--- src/rtl/rf_1r1w_arb_pkg.sv ---
// Shared constants for the rf_1r1w bank arbiter: requester index width and
// the default write-starvation limit.
package rf_1r1w_arb_pkg;
  localparam int ID_W           = 1;
  localparam int STARVE_MAX_DEF = 3;
endpackage

--- src/rtl/rf_1r1w_arb_rr_arb2.sv ---
// Two-way round-robin arbiter. The pointer names the preferred requester and
// flips away from whoever was last granted.
module rr_arb2 (
  input  logic       clk,
  input  logic       reset_n,
  input  logic [1:0] req,
  output logic [1:0] gnt
);
  logic rr;

  always_comb begin
    gnt = 2'b00;
    if (reset_n) begin
      if (req == 2'b11) gnt = rr ? 2'b10 : 2'b01;
      else              gnt = req;
    end
  end

  always_ff @(posedge clk) begin
    if (!reset_n)  rr <= 1'b0;
    else if (|gnt) rr <= ~gnt[1];
  end
endmodule

--- src/rtl/rf_1r1w_arb.sv ---
// Arbiter/sequencer for one 1R1W register-file bank: round-robin read port,
// priority write port with a starvation guard, and same-cycle write bypass.
module rf_1r1w_arb
  import rf_1r1w_arb_pkg::*;
#(
  parameter int WIDTH      = 65,
  parameter int LG_DEPTH   = 8,
  parameter int STARVE_MAX = STARVE_MAX_DEF
) (
  input  logic                clk,
  input  logic                reset_n,
  input  logic [1:0]          rd_val,
  input  logic [LG_DEPTH-1:0] rd_addr0,
  input  logic [LG_DEPTH-1:0] rd_addr1,
  output logic [1:0]          rd_rdy,
  input  logic [1:0]          wr_val,
  input  logic [LG_DEPTH-1:0] wr_addr0,
  input  logic [LG_DEPTH-1:0] wr_addr1,
  input  logic [WIDTH-1:0]    wr_data0,
  input  logic [WIDTH-1:0]    wr_data1,
  output logic [1:0]          wr_rdy,
  output logic                resp_val,
  output logic [ID_W-1:0]     resp_id,
  output logic [WIDTH-1:0]    resp_data,
  output logic                rf_ren,
  output logic [LG_DEPTH-1:0] rf_raddr,
  input  logic [WIDTH-1:0]    rf_rdata,
  output logic                rf_wen,
  output logic [LG_DEPTH-1:0] rf_waddr,
  output logic [WIDTH-1:0]    rf_wdata
);
  localparam int              SW         = $clog2(STARVE_MAX + 1);
  localparam logic [SW-1:0]   STARVE_LIM = SW'(STARVE_MAX);

  logic [SW-1:0]     starve;
  logic              vld_p1;
  logic [ID_W-1:0]   id_p1;
  logic              byp_p1;
  logic [WIDTH-1:0]  byp_data_p1;

  // ---- stage p0: arbitration and bank issue ----
  rr_arb2 u_rd_arb (
    .clk     (clk),
    .reset_n (reset_n),
    .req     (rd_val),
    .gnt     (rd_rdy)
  );

  assign rf_ren   = |rd_rdy;
  assign rf_raddr = rd_rdy[1] ? rd_addr1 : rd_addr0;

  // Requester 0 has priority unless requester 1 has lost STARVE_MAX times in a row.
  always_comb begin
    wr_rdy = 2'b00;
    if (reset_n) begin
      if (wr_val[1] && (!wr_val[0] || starve == STARVE_LIM)) wr_rdy = 2'b10;
      else if (wr_val[0])                                    wr_rdy = 2'b01;
    end
  end

  assign rf_wen   = |wr_rdy;
  assign rf_waddr = wr_rdy[1] ? wr_addr1 : wr_addr0;
  assign rf_wdata = wr_rdy[1] ? wr_data1 : wr_data0;

  always_ff @(posedge clk) begin
    if (!reset_n)                     starve <= '0;
    else if (wr_rdy[1] || !wr_val[1]) starve <= '0;
    else if (wr_val == 2'b11)         starve <= starve + SW'(1);
  end

  // ---- stage p1: response ----
  always_ff @(posedge clk) begin
    if (!reset_n) begin
      vld_p1 <= 1'b0;
      id_p1  <= '0;
      byp_p1 <= 1'b0;
    end else begin
      vld_p1 <= rf_ren;
      id_p1  <= ID_W'(rd_rdy[1]);
      byp_p1 <= rf_ren && rf_wen && (rf_raddr == rf_waddr);
    end
  end

  always_ff @(posedge clk) begin
    byp_data_p1 <= rf_wdata;
  end

  assign resp_val  = vld_p1;
  assign resp_id   = id_p1;
  assign resp_data = byp_p1 ? byp_data_p1 : rf_rdata;
endmodule
--- config.mk ---
export PLATFORM = ihp-sg13g2
export DESIGN_NAME = rf_1r1w_arb
export DESIGN_NICKNAME = d
export VERILOG_FILES = /design/src/rtl/rf_1r1w_arb_pkg.sv /design/src/rtl/rf_1r1w_arb_rr_arb2.sv /design/src/rtl/rf_1r1w_arb.sv
export SDC_FILE = /design/constraint.sdc
export NUM_CORES = 1
export LEC_CHECK = 0
export ABC_CLOCK_PERIOD_IN_PS = 3150
export BUFFER_PORTS_ARGS = -buffer_cell sg13g2_buf_2
export CELL_PAD_IN_SITES_DETAIL_PLACEMENT = 0
export CELL_PAD_IN_SITES_GLOBAL_PLACEMENT = 2
export CORE_ASPECT_RATIO = 1.2
export CORE_MARGIN = 18
export CORE_UTILIZATION = 25
export DETAILED_ROUTE_END_ITERATION = 16
export PLACE_DENSITY_LB_ADDON = 0.2
export SYNTH_ARGS = -nofsm -noshare
export SYNTH_HDL_FRONTEND = slang
export SYNTH_SLANG_ARGS = --single-unit
--- constraint.sdc ---
create_clock -name clk -period 3.15 [get_ports clk]
set_clock_uncertainty 0.1 [all_clocks]
set_input_delay 0.63 -clock clk [delete_from_list [all_inputs] [get_ports clk]]
set_output_delay 0.63 -clock clk [all_outputs]
set_load 0.005 [all_outputs]
==> reports/qor.csv, run 1 <==
metric,value,unit
status,"finished, violations left",
violations,max-fanout violations,
reg2reg_depth,8,
nNetsFinal,984,
final_common_cell,buf_2,
placed_area,0.01072,sq mm
final_antenna_net_count,0,
rows,47,
r2r_start,starve[0]$_SDFFE_PP0P_,
peakVddDrop,1.666,mV
critPathLaunchType,primary input,
syn_area,0.006672,sq mm
place_congestion,0.6299,
hp-class,reg2reg,
critical_path.most_common_cell,buf_2,
worstHoldStart,starve[0]$_SDFFE_PP0P_,
cp.required,2420,ps
grt_pass1_wl,33260,um
root_buffer,buf_8,
clock_path_buffers,2,
start_util,0.2524,
cts.sinks,71,
dr.first_iter.drc_count,104,
synth-seq-area-share,0.5213,
place_hpwl,21730,um
wl_metal4,120,um
ctsResizeCount,0,
crit_type,in2out,
firstDrtPassIters,4,
ys.warnings.count,1,
min_to,starve[0]$_SDFFE_PP0P_,
critPathCaptureType,output pin,
antenna_found_initial,0,
grt_max_degree,17,
cp_max_fo,8,
vias_per_cell,4.731,
io_pins,387,
grt_busiest_layer,Metal2,
ys_seq_elements,71,
layout-drive-gt1-share,0.5475,
hold_violations,0,
port_buffers,386,
drc,0,
cts_buffers,17,
drv_fanout,1,
slowest_stage,buf_1,
final_cell_area,0.01152,sq mm
wl,24630,um
tightest_slew,247.1,ps
setup-violations-final,0,
cts_tree,built,
period_minus_slack,2404,ps
crit_arrival,1670,ps
grt_pass1_vias,4043,
final_cell_mix,"buf_2, mux2_1, dfrbpq_1, tiehi, buf_1",
max-slew-margin-rel,0.9015,
path_cells,"buf_2, nand2_2, a21oi_2, buf_4, buf_1, mux2_1, buf_2",
die_h,215.0,um
die_w,185.1,um
leakage,1.011,uW
vias,3586,
use_metal4,0.001017,
reg2reg_to,byp_p1$_SDFF_PN0_,
grt_overflow_total,0,
core-area,0.02644,sq mm
routedWlPerCell,32.50,um
grt_usage,0.07900,
power_density,233.8,mW/mm^2
fp.dieArea,0.03979,sq mm
route.metal3.wl,10970,um
clk_pin_slew_worst_paths,30,ps
syn2layout_area_growth,72.61,%
slew_violations,0,
antenna_cells,0,
reg2reg_slack,1490,ps
period_share,0.7631,
crit_path_max_incr_delay,220,ps
cts_setup_buffers,0,
htreeDepth,4,
drv_cap,0,
tap_cells,0,
rsz0062_at_grt,false,
avgSynthCellArea,24.80,sq um
synth.distinct_cells,21,
use_metal2,0.1968,
hold_buffers,0,
global_route.usage.metal3,0.1258,
tns,0,ps
whs_path_depth,1,
postSynthCellCount,269,
clock_latency,290,ps
metal2Wirelength,13540,um
timing.fmax,0.4160,GHz
## metrics by stage
stage	utilization	std cells	hold slack [ps]	worst slack [ps]	power, uW
after detailed placement	0.4054	732	207.5	719.0	1611
after floorplan	-	339	178.5	1079	1398
after global placement	0.4054	732	216.4	769.4	1608
after global routing	0.4356	758	229.5	646.7	2790
final	0.4356	758	212.4	746.1	2693
after CTS	0.4356	758	215.3	714.2	2727
## flip-flops by register name, summed over array words and instances, names as in the netlist
signal and flops:
resp_id 1, starve 2, byp_p1 1, u_rd_arb.rr 1
byp_data_p1 65, resp_val 1
## worst max path at each step
stage                    from           end
finish                reset_n  rf_wdata[27]
global route          reset_n  rf_wdata[27]
CTS                   reset_n  rf_wdata[25]
detailed placement    reset_n  rf_wdata[25]
global placement      reset_n  rf_wdata[28]
floorplan           wr_val[1]  rf_wdata[15]
## synth_stat cells
cell	instances	area [sq um]
mux2_1	144	2613
dfrbpq_1	71	3478
buf_1	9	65.32
xnor2_1	8	116.1
buf_2	5	45.36
nor2_1	5	36.29
inv_1	4	21.77
nand2_2	3	32.66
nand3_1	3	27.22
a21oi_1	2	18.14
a21oi_2	2	29.03
buf_8	2	47.17
mux2_2	2	39.92
o21ai_1	2	18.14
and2_1	1	9.072
and3_1	1	12.70
nand2_1	1	7.258
nand4_1	1	10.89
nor4_2	1	21.77
tiehi	1	7.258
xor2_1	1	14.52
## routing by layer
layer,share of wire,vias up
Metal5,0,-
Metal4,0.0049,0
Metal3,0.45,22
Metal2,0.55,1641
Metal1,-,1923
## cell families after synthesis
| group | synth area share |
|---|---|
| compound gates | 0.009791 |
| xor+xnor | 0.01958 |
| buf+inv | 0.02692 |
| flops | 0.5213 |
| mux | 0.3976 |
| other cells | 0.001088 |
| simple gates | 0.02366 |
## where the power goes
group | internal, uW | total (uW) | switching, uW
Clock | 767 | 1090 | 325
Combinational | 203 | 329 | 126
Sequential | 1260 | 1270 | 10.7
## area by class of cell
class | count | area, sq um
clock inverter | 9 | 48.99
sequential | 71 | 3478
tie | 71 | 515.3
multi-input combinational | 177 | 3006
fill | 1662 | 14920
timing repair buffer | 409 | 3696
clock buffer | 17 | 749.3
inverter | 4 | 21.77
## critical path, delay by kind of cell
family | cells | cell delay [ps]
buffers and inverters | 4 | 590
muxes | 1 | 220
AOI/OAI and AO/OA | 1 | 180
and+or+nand+nor | 1 | 50
Power figures use the tool's default switching activity.
==> inputs of run 2 (changes only) <==
Settings changed: ABC_CLOCK_PERIOD_IN_PS 3150 to 2500, CORE_UTILIZATION 25 to 23.
Clock period 3.15 ns to 2.5 ns, I/O delays scaled along.
==> reports/qor.csv, run 2 (same netlist as run 1, synthesis figures left out) <==
metric,value,unit
status,"finished, violations left",
violations,max-fanout violations,
firstDrtPassIters,4,
layout-drive-gt1-share,0.5459,
hp-class,reg2reg,
cts_buffers,17,
setup-violations-final,0,
antenna_found_initial,0,
largest_reg_flops,65,
cts_setup_buffers,0,
n_fill_cell,1826,
cp_num_buf_inv,4,
final_cell_mix,"buf_2, mux2_1, dfrbpq_1, tiehi, buf_1",
die_w,191.5,um
tns,0,ps
top_regs,"byp_data_p1 (65), starve (2)",
switching_share,0.1703,
cp_max_fo,8,
rows,49,
tightest_slew,260.2,ps
clk_pin_slew_worst_paths,30,ps
cts.sinks,71,
port_buffers,386,
cts_tree,built,
drv_cap,0,
die_h,222.6,um
slowest_stage,buf_1,
grt_pass1_vias,3986,
crit_type,in2out,
syn2layout_area_growth,72.94,%
p_int,2810,uW
htreeDepth,4,
critical_path.most_common_cell,buf_2,
crit_path_max_incr_delay,240,ps
tap_cells,0,
start_util,0.2323,
antenna_cells,0,
seqPwrFrac,0.473,
hold_buffers,0,
io_pins,387,
vias,3508,
p_total,3388,uW
grt_overflow_total,0,
final_common_cell,buf_2,
peakVddDrop,2.916,mV
pwr-share-clk,0.404,
period_share,0.8087,
path_delay_family,buffers and inverters,
grt_pass1_wl,33490,um
reg2reg_slack,920,ps
timing.fmax,0.4946,GHz
wl_metal4,123,um
drc,0,
critPathLaunchType,primary input,
vias_per_cell,4.604,
clock_latency,290,ps
nNetsFinal,988,
regMostFlops,byp_data_p1,
power_frac_comb,0.123,
wl,24460,um
cp.required,1900,ps
switching_power,576.9,uW
path_cells,"buf_2, nand2_2, a21oi_2, buf_4, buf_1, mux2_1, buf_2",
ctsResizeCount,0,
clock_path_buffers,2,
dr.first_iter.drc_count,117,
hold_violations,0,
slew_violations,0,
root_buffer,buf_8,
period_minus_slack,2022,ps
rsz0062_at_grt,false,
place_hpwl,21740,um
routedWlPerCell,32.10,um
crit_arrival,1420,ps
power_density,293.6,mW/mm^2
final_antenna_net_count,0,
critPathCaptureType,output pin,
drv_fanout,1,
grt_usage,0.07461,
leakage,1.155,uW
max-slew-margin-rel,0.8962,
route.metal3.wl,11820,um
grt_max_degree,17,
fp.dieArea,0.04262,sq mm
core-area,0.02872,sq mm
place_congestion,0.6218,
metal2Wirelength,12520,um
[run 2: per-stage QoR]
step	area [sq um]	std cells	hold WS [ps]	setup WS [ps]	utilization
after floorplan	7180	339	178.5	688.9	-
after global placement	10740	736	208.6	477.2	0.3740
after detailed placement	10740	736	208.3	449.5	0.3740
after CTS	11540	762	216.7	443.6	0.4018
after global routing	11540	762	246.4	375.9	0.4018
final	11540	762	211.5	478.2	0.4018
[run 2: metal layers]
layer	global-route usage	vias up	part of all wire
Metal5	0	-	0
Metal4	0	0	0.0050
Metal3	0.1296	12	0.48
Metal2	0.1732	1561	0.51
Metal1	-	1935	-
[run 2: area by class of cell]
| cell class | count | area (sq um) | share of cell area |
|---|---|---|---|
| Clock buffer | 17 | 749.3 | 0.06495 |
| Clock inverter | 9 | 48.99 | 0.004246 |
| Sequential cell | 71 | 3478 | 0.3015 |
| Timing Repair Buffer | 413 | 3718 | 0.3222 |
| Inverter | 4 | 21.77 | 0.001887 |
| Tie cell | 71 | 515.3 | 0.04466 |
| Multi-Input combinational cell | 177 | 3006 | 0.2606 |
[run 2: path summary, 6_finish.rpt]
path | startpoint | end | cells past startpoint
setup / recovery | reset_n | rf_wdata[46] | 7
hold reg to reg | starve[0]$_SDFFE_PP0P_ | starve[0]$_SDFFE_PP0P_ | 1
setup reg to reg | starve[0]$_SDFFE_PP0P_ | byp_p1$_SDFF_PN0_ | 8
hold / removal | starve[0]$_SDFFE_PP0P_ | starve[0]$_SDFFE_PP0P_ | 1
[run 2: power groups by stage]
stage	clock network, uW	logic (uW)	registers, uW
after floorplan	0	154	1610
after global placement	0	417	1610
after detailed placement	0	418	1610
after CTS	1410	419	1600
after global routing	1460	452	1610
final	1370	416	1600
[run 2: worst reg2reg max path, stage delays in order (launching register included)]
cell	delay (ps)
dfrbpq_1	220
nand2_2	70
a21oi_2	90
buf_4	140
buf_1	210
mux2_2	240
xnor2_1	80
nand4_1	140
nor4_2	150
==> inputs of run 3 (changes only) <==
Settings changed: ABC_CLOCK_PERIOD_IN_PS 2500 to 1900.
Clock period 2.5 ns to 1.9 ns, I/O delays scaled along.
==> reports/qor.csv, run 3 (same netlist as run 1, synthesis figures left out) <==
metric,value,unit
status,"finished, violations left",
violations,max-fanout violations,
io_pins,387,
critPathLaunchType,flip-flop,
tap_cells,0,
clock_latency,290,ps
place_hpwl,21800,um
final_cell_area,0.01173,sq mm
antenna_found_initial,0,
period_share,0.9266,
place_congestion,0.6361,
p_total,4477,uW
nNetsFinal,996,
cts_tree,built,
setup-violations-final,0,
hp-class,in2reg,
min_to,resp_id$_SDFF_PN0_,
crit_arrival,1280,ps
htreeDepth,4,
final_antenna_net_count,0,
slew_violations,0,
vias_per_cell,4.683,
r2r_start,starve[0]$_SDFFE_PP0P_,
top_regs,"byp_data_p1 (65), starve (2)",
peakVddDrop,5.946,mV
root_buffer,buf_8,
max-slew-margin-rel,0.9036,
top_layer_used,Metal4,
antenna_cells,0,
grt_overflow_total,0,
dr.first_iter.drc_count,110,
crit_type,reg2out,
final_cell_mix,"buf_2, mux2_1, tiehi",
grt_pass1_wl,32900,um
largest_reg_flops,65,
critPathCaptureType,output pin,
regMostFlops,byp_data_p1,
metal2Wirelength,12550,um
routedWlPerCell,32.02,um
tns,0,ps
start_util,0.2323,
drv_fanout,1,
firstDrtPassIters,4,
placed_area,0.01083,sq mm
route.metal3.wl,11880,um
reg2reg_to,byp_p1$_SDFF_PN0_,
cts_buffers,17,
hold_ws,172.6,ps
hold_violations,0,
multi_input_area,0.003006,sq mm
grt_max_degree,17,
fp.dieArea,0.04262,sq mm
syn2layout_area_growth,75.77,%
worstHoldStart,rd_val[0],
tightest_slew,241.8,ps
die_h,222.6,um
drc,0,
port_buffers,386,
n_fill_cell,1800,
grt_pass1_vias,3912,
grt_usage,0.07346,
drv_cap,0,
power_density,381.8,mW/mm^2
cp.required,1420,ps
seqCellArea,0.003482,sq mm
core-area,0.02872,sq mm
wl_metal4,217,um
fin_ws,139.4,ps
period_minus_slack,1761,ps
hold_buffers,0,
cts.sinks,71,
clk_pin_slew_worst_paths,30,ps
wl,24650,um
rows,49,
reg2reg_depth,9,
cp_max_fo,8,
die_w,191.5,um
reg2reg_slack,520,ps
leakage,1.151,uW
whs_path_depth,2,
clock_path_buffers,2,
layout-drive-gt1-share,0.5610,
timing.fmax,0.5680,GHz
final_common_cell,buf_2,
dpl_worst_slack,-46.65,ps
vias,3606,
## run 3: cell count changes in the layout (fill, tap and decap cells not counted)
cell	change
buf_2	+7
buf_8	+7
buf_1	-6
dfrbpq_1	-2
dfrbpq_2	+2
## run 3: per-stage QoR
step	utilization	cells
after global routing	0.4084	770
after CTS	0.4056	765
final	0.4084	770
after floorplan	-	339
after global placement	0.3770	738
after detailed placement	0.3772	739
## run 3: area by class of cell
type	instances	area share
sequential	71	0.2969
clock inverter	9	0.004178
inverter	4	0.001857
clock buffer	17	0.06390
multi-input combinational	177	0.2564
timing repair buffer	421	0.3328
tie	71	0.04394
## run 3: critical path, stage by stage, from the launching register on
cell,delay [ps]
dfrbpq_1,310
buf_8,150
buf_1,220
mux2_1,220
buf_2,90
## run 3: repair_timing
item | CTS | global route
gates resized for setup | 4 | 6
pin swaps | 0 | 1
endpoints found under the setup margin | 8 | 55
setup buffers | 0 | 5
## run 3: per-layer routing
metal	up-vias	global-route usage
Metal1	1950	-
Metal2	1620	0.1719
Metal3	36	0.1266
Metal4	0	0
Metal5	-	0
## run 3: how the worst max path moves through the flow
stage / depth (start not counted) / slack (ps) / startpoint / endpoint
4_1_cts: 6 / 1 / starve[0]$_SDFFE_PP0P_ / rf_wdata[22]
2_1_floorplan: 6 / 330 / wr_val[1] / rf_wdata[15]
5_1_grt: 4 / -0.2 / byp_p1$_SDFF_PN0_ / resp_data[21]
3_5_place_dp: 8 / -50 / reset_n / rf_wdata[55]
6_report: 4 / 140 / byp_p1$_SDFF_PN0_ / resp_data[21]
3_3_place_gp: 7 / 120 / reset_n / rf_wdata[13]
## run 3: power by group
| group | internal [uW] | switching [uW] |
|---|---|---|
| Clock | 1270 | 538 |
| Sequential | 2090 | 18.4 |
| Combinational | 346 | 212 |
| Total | 3710 | 768 |
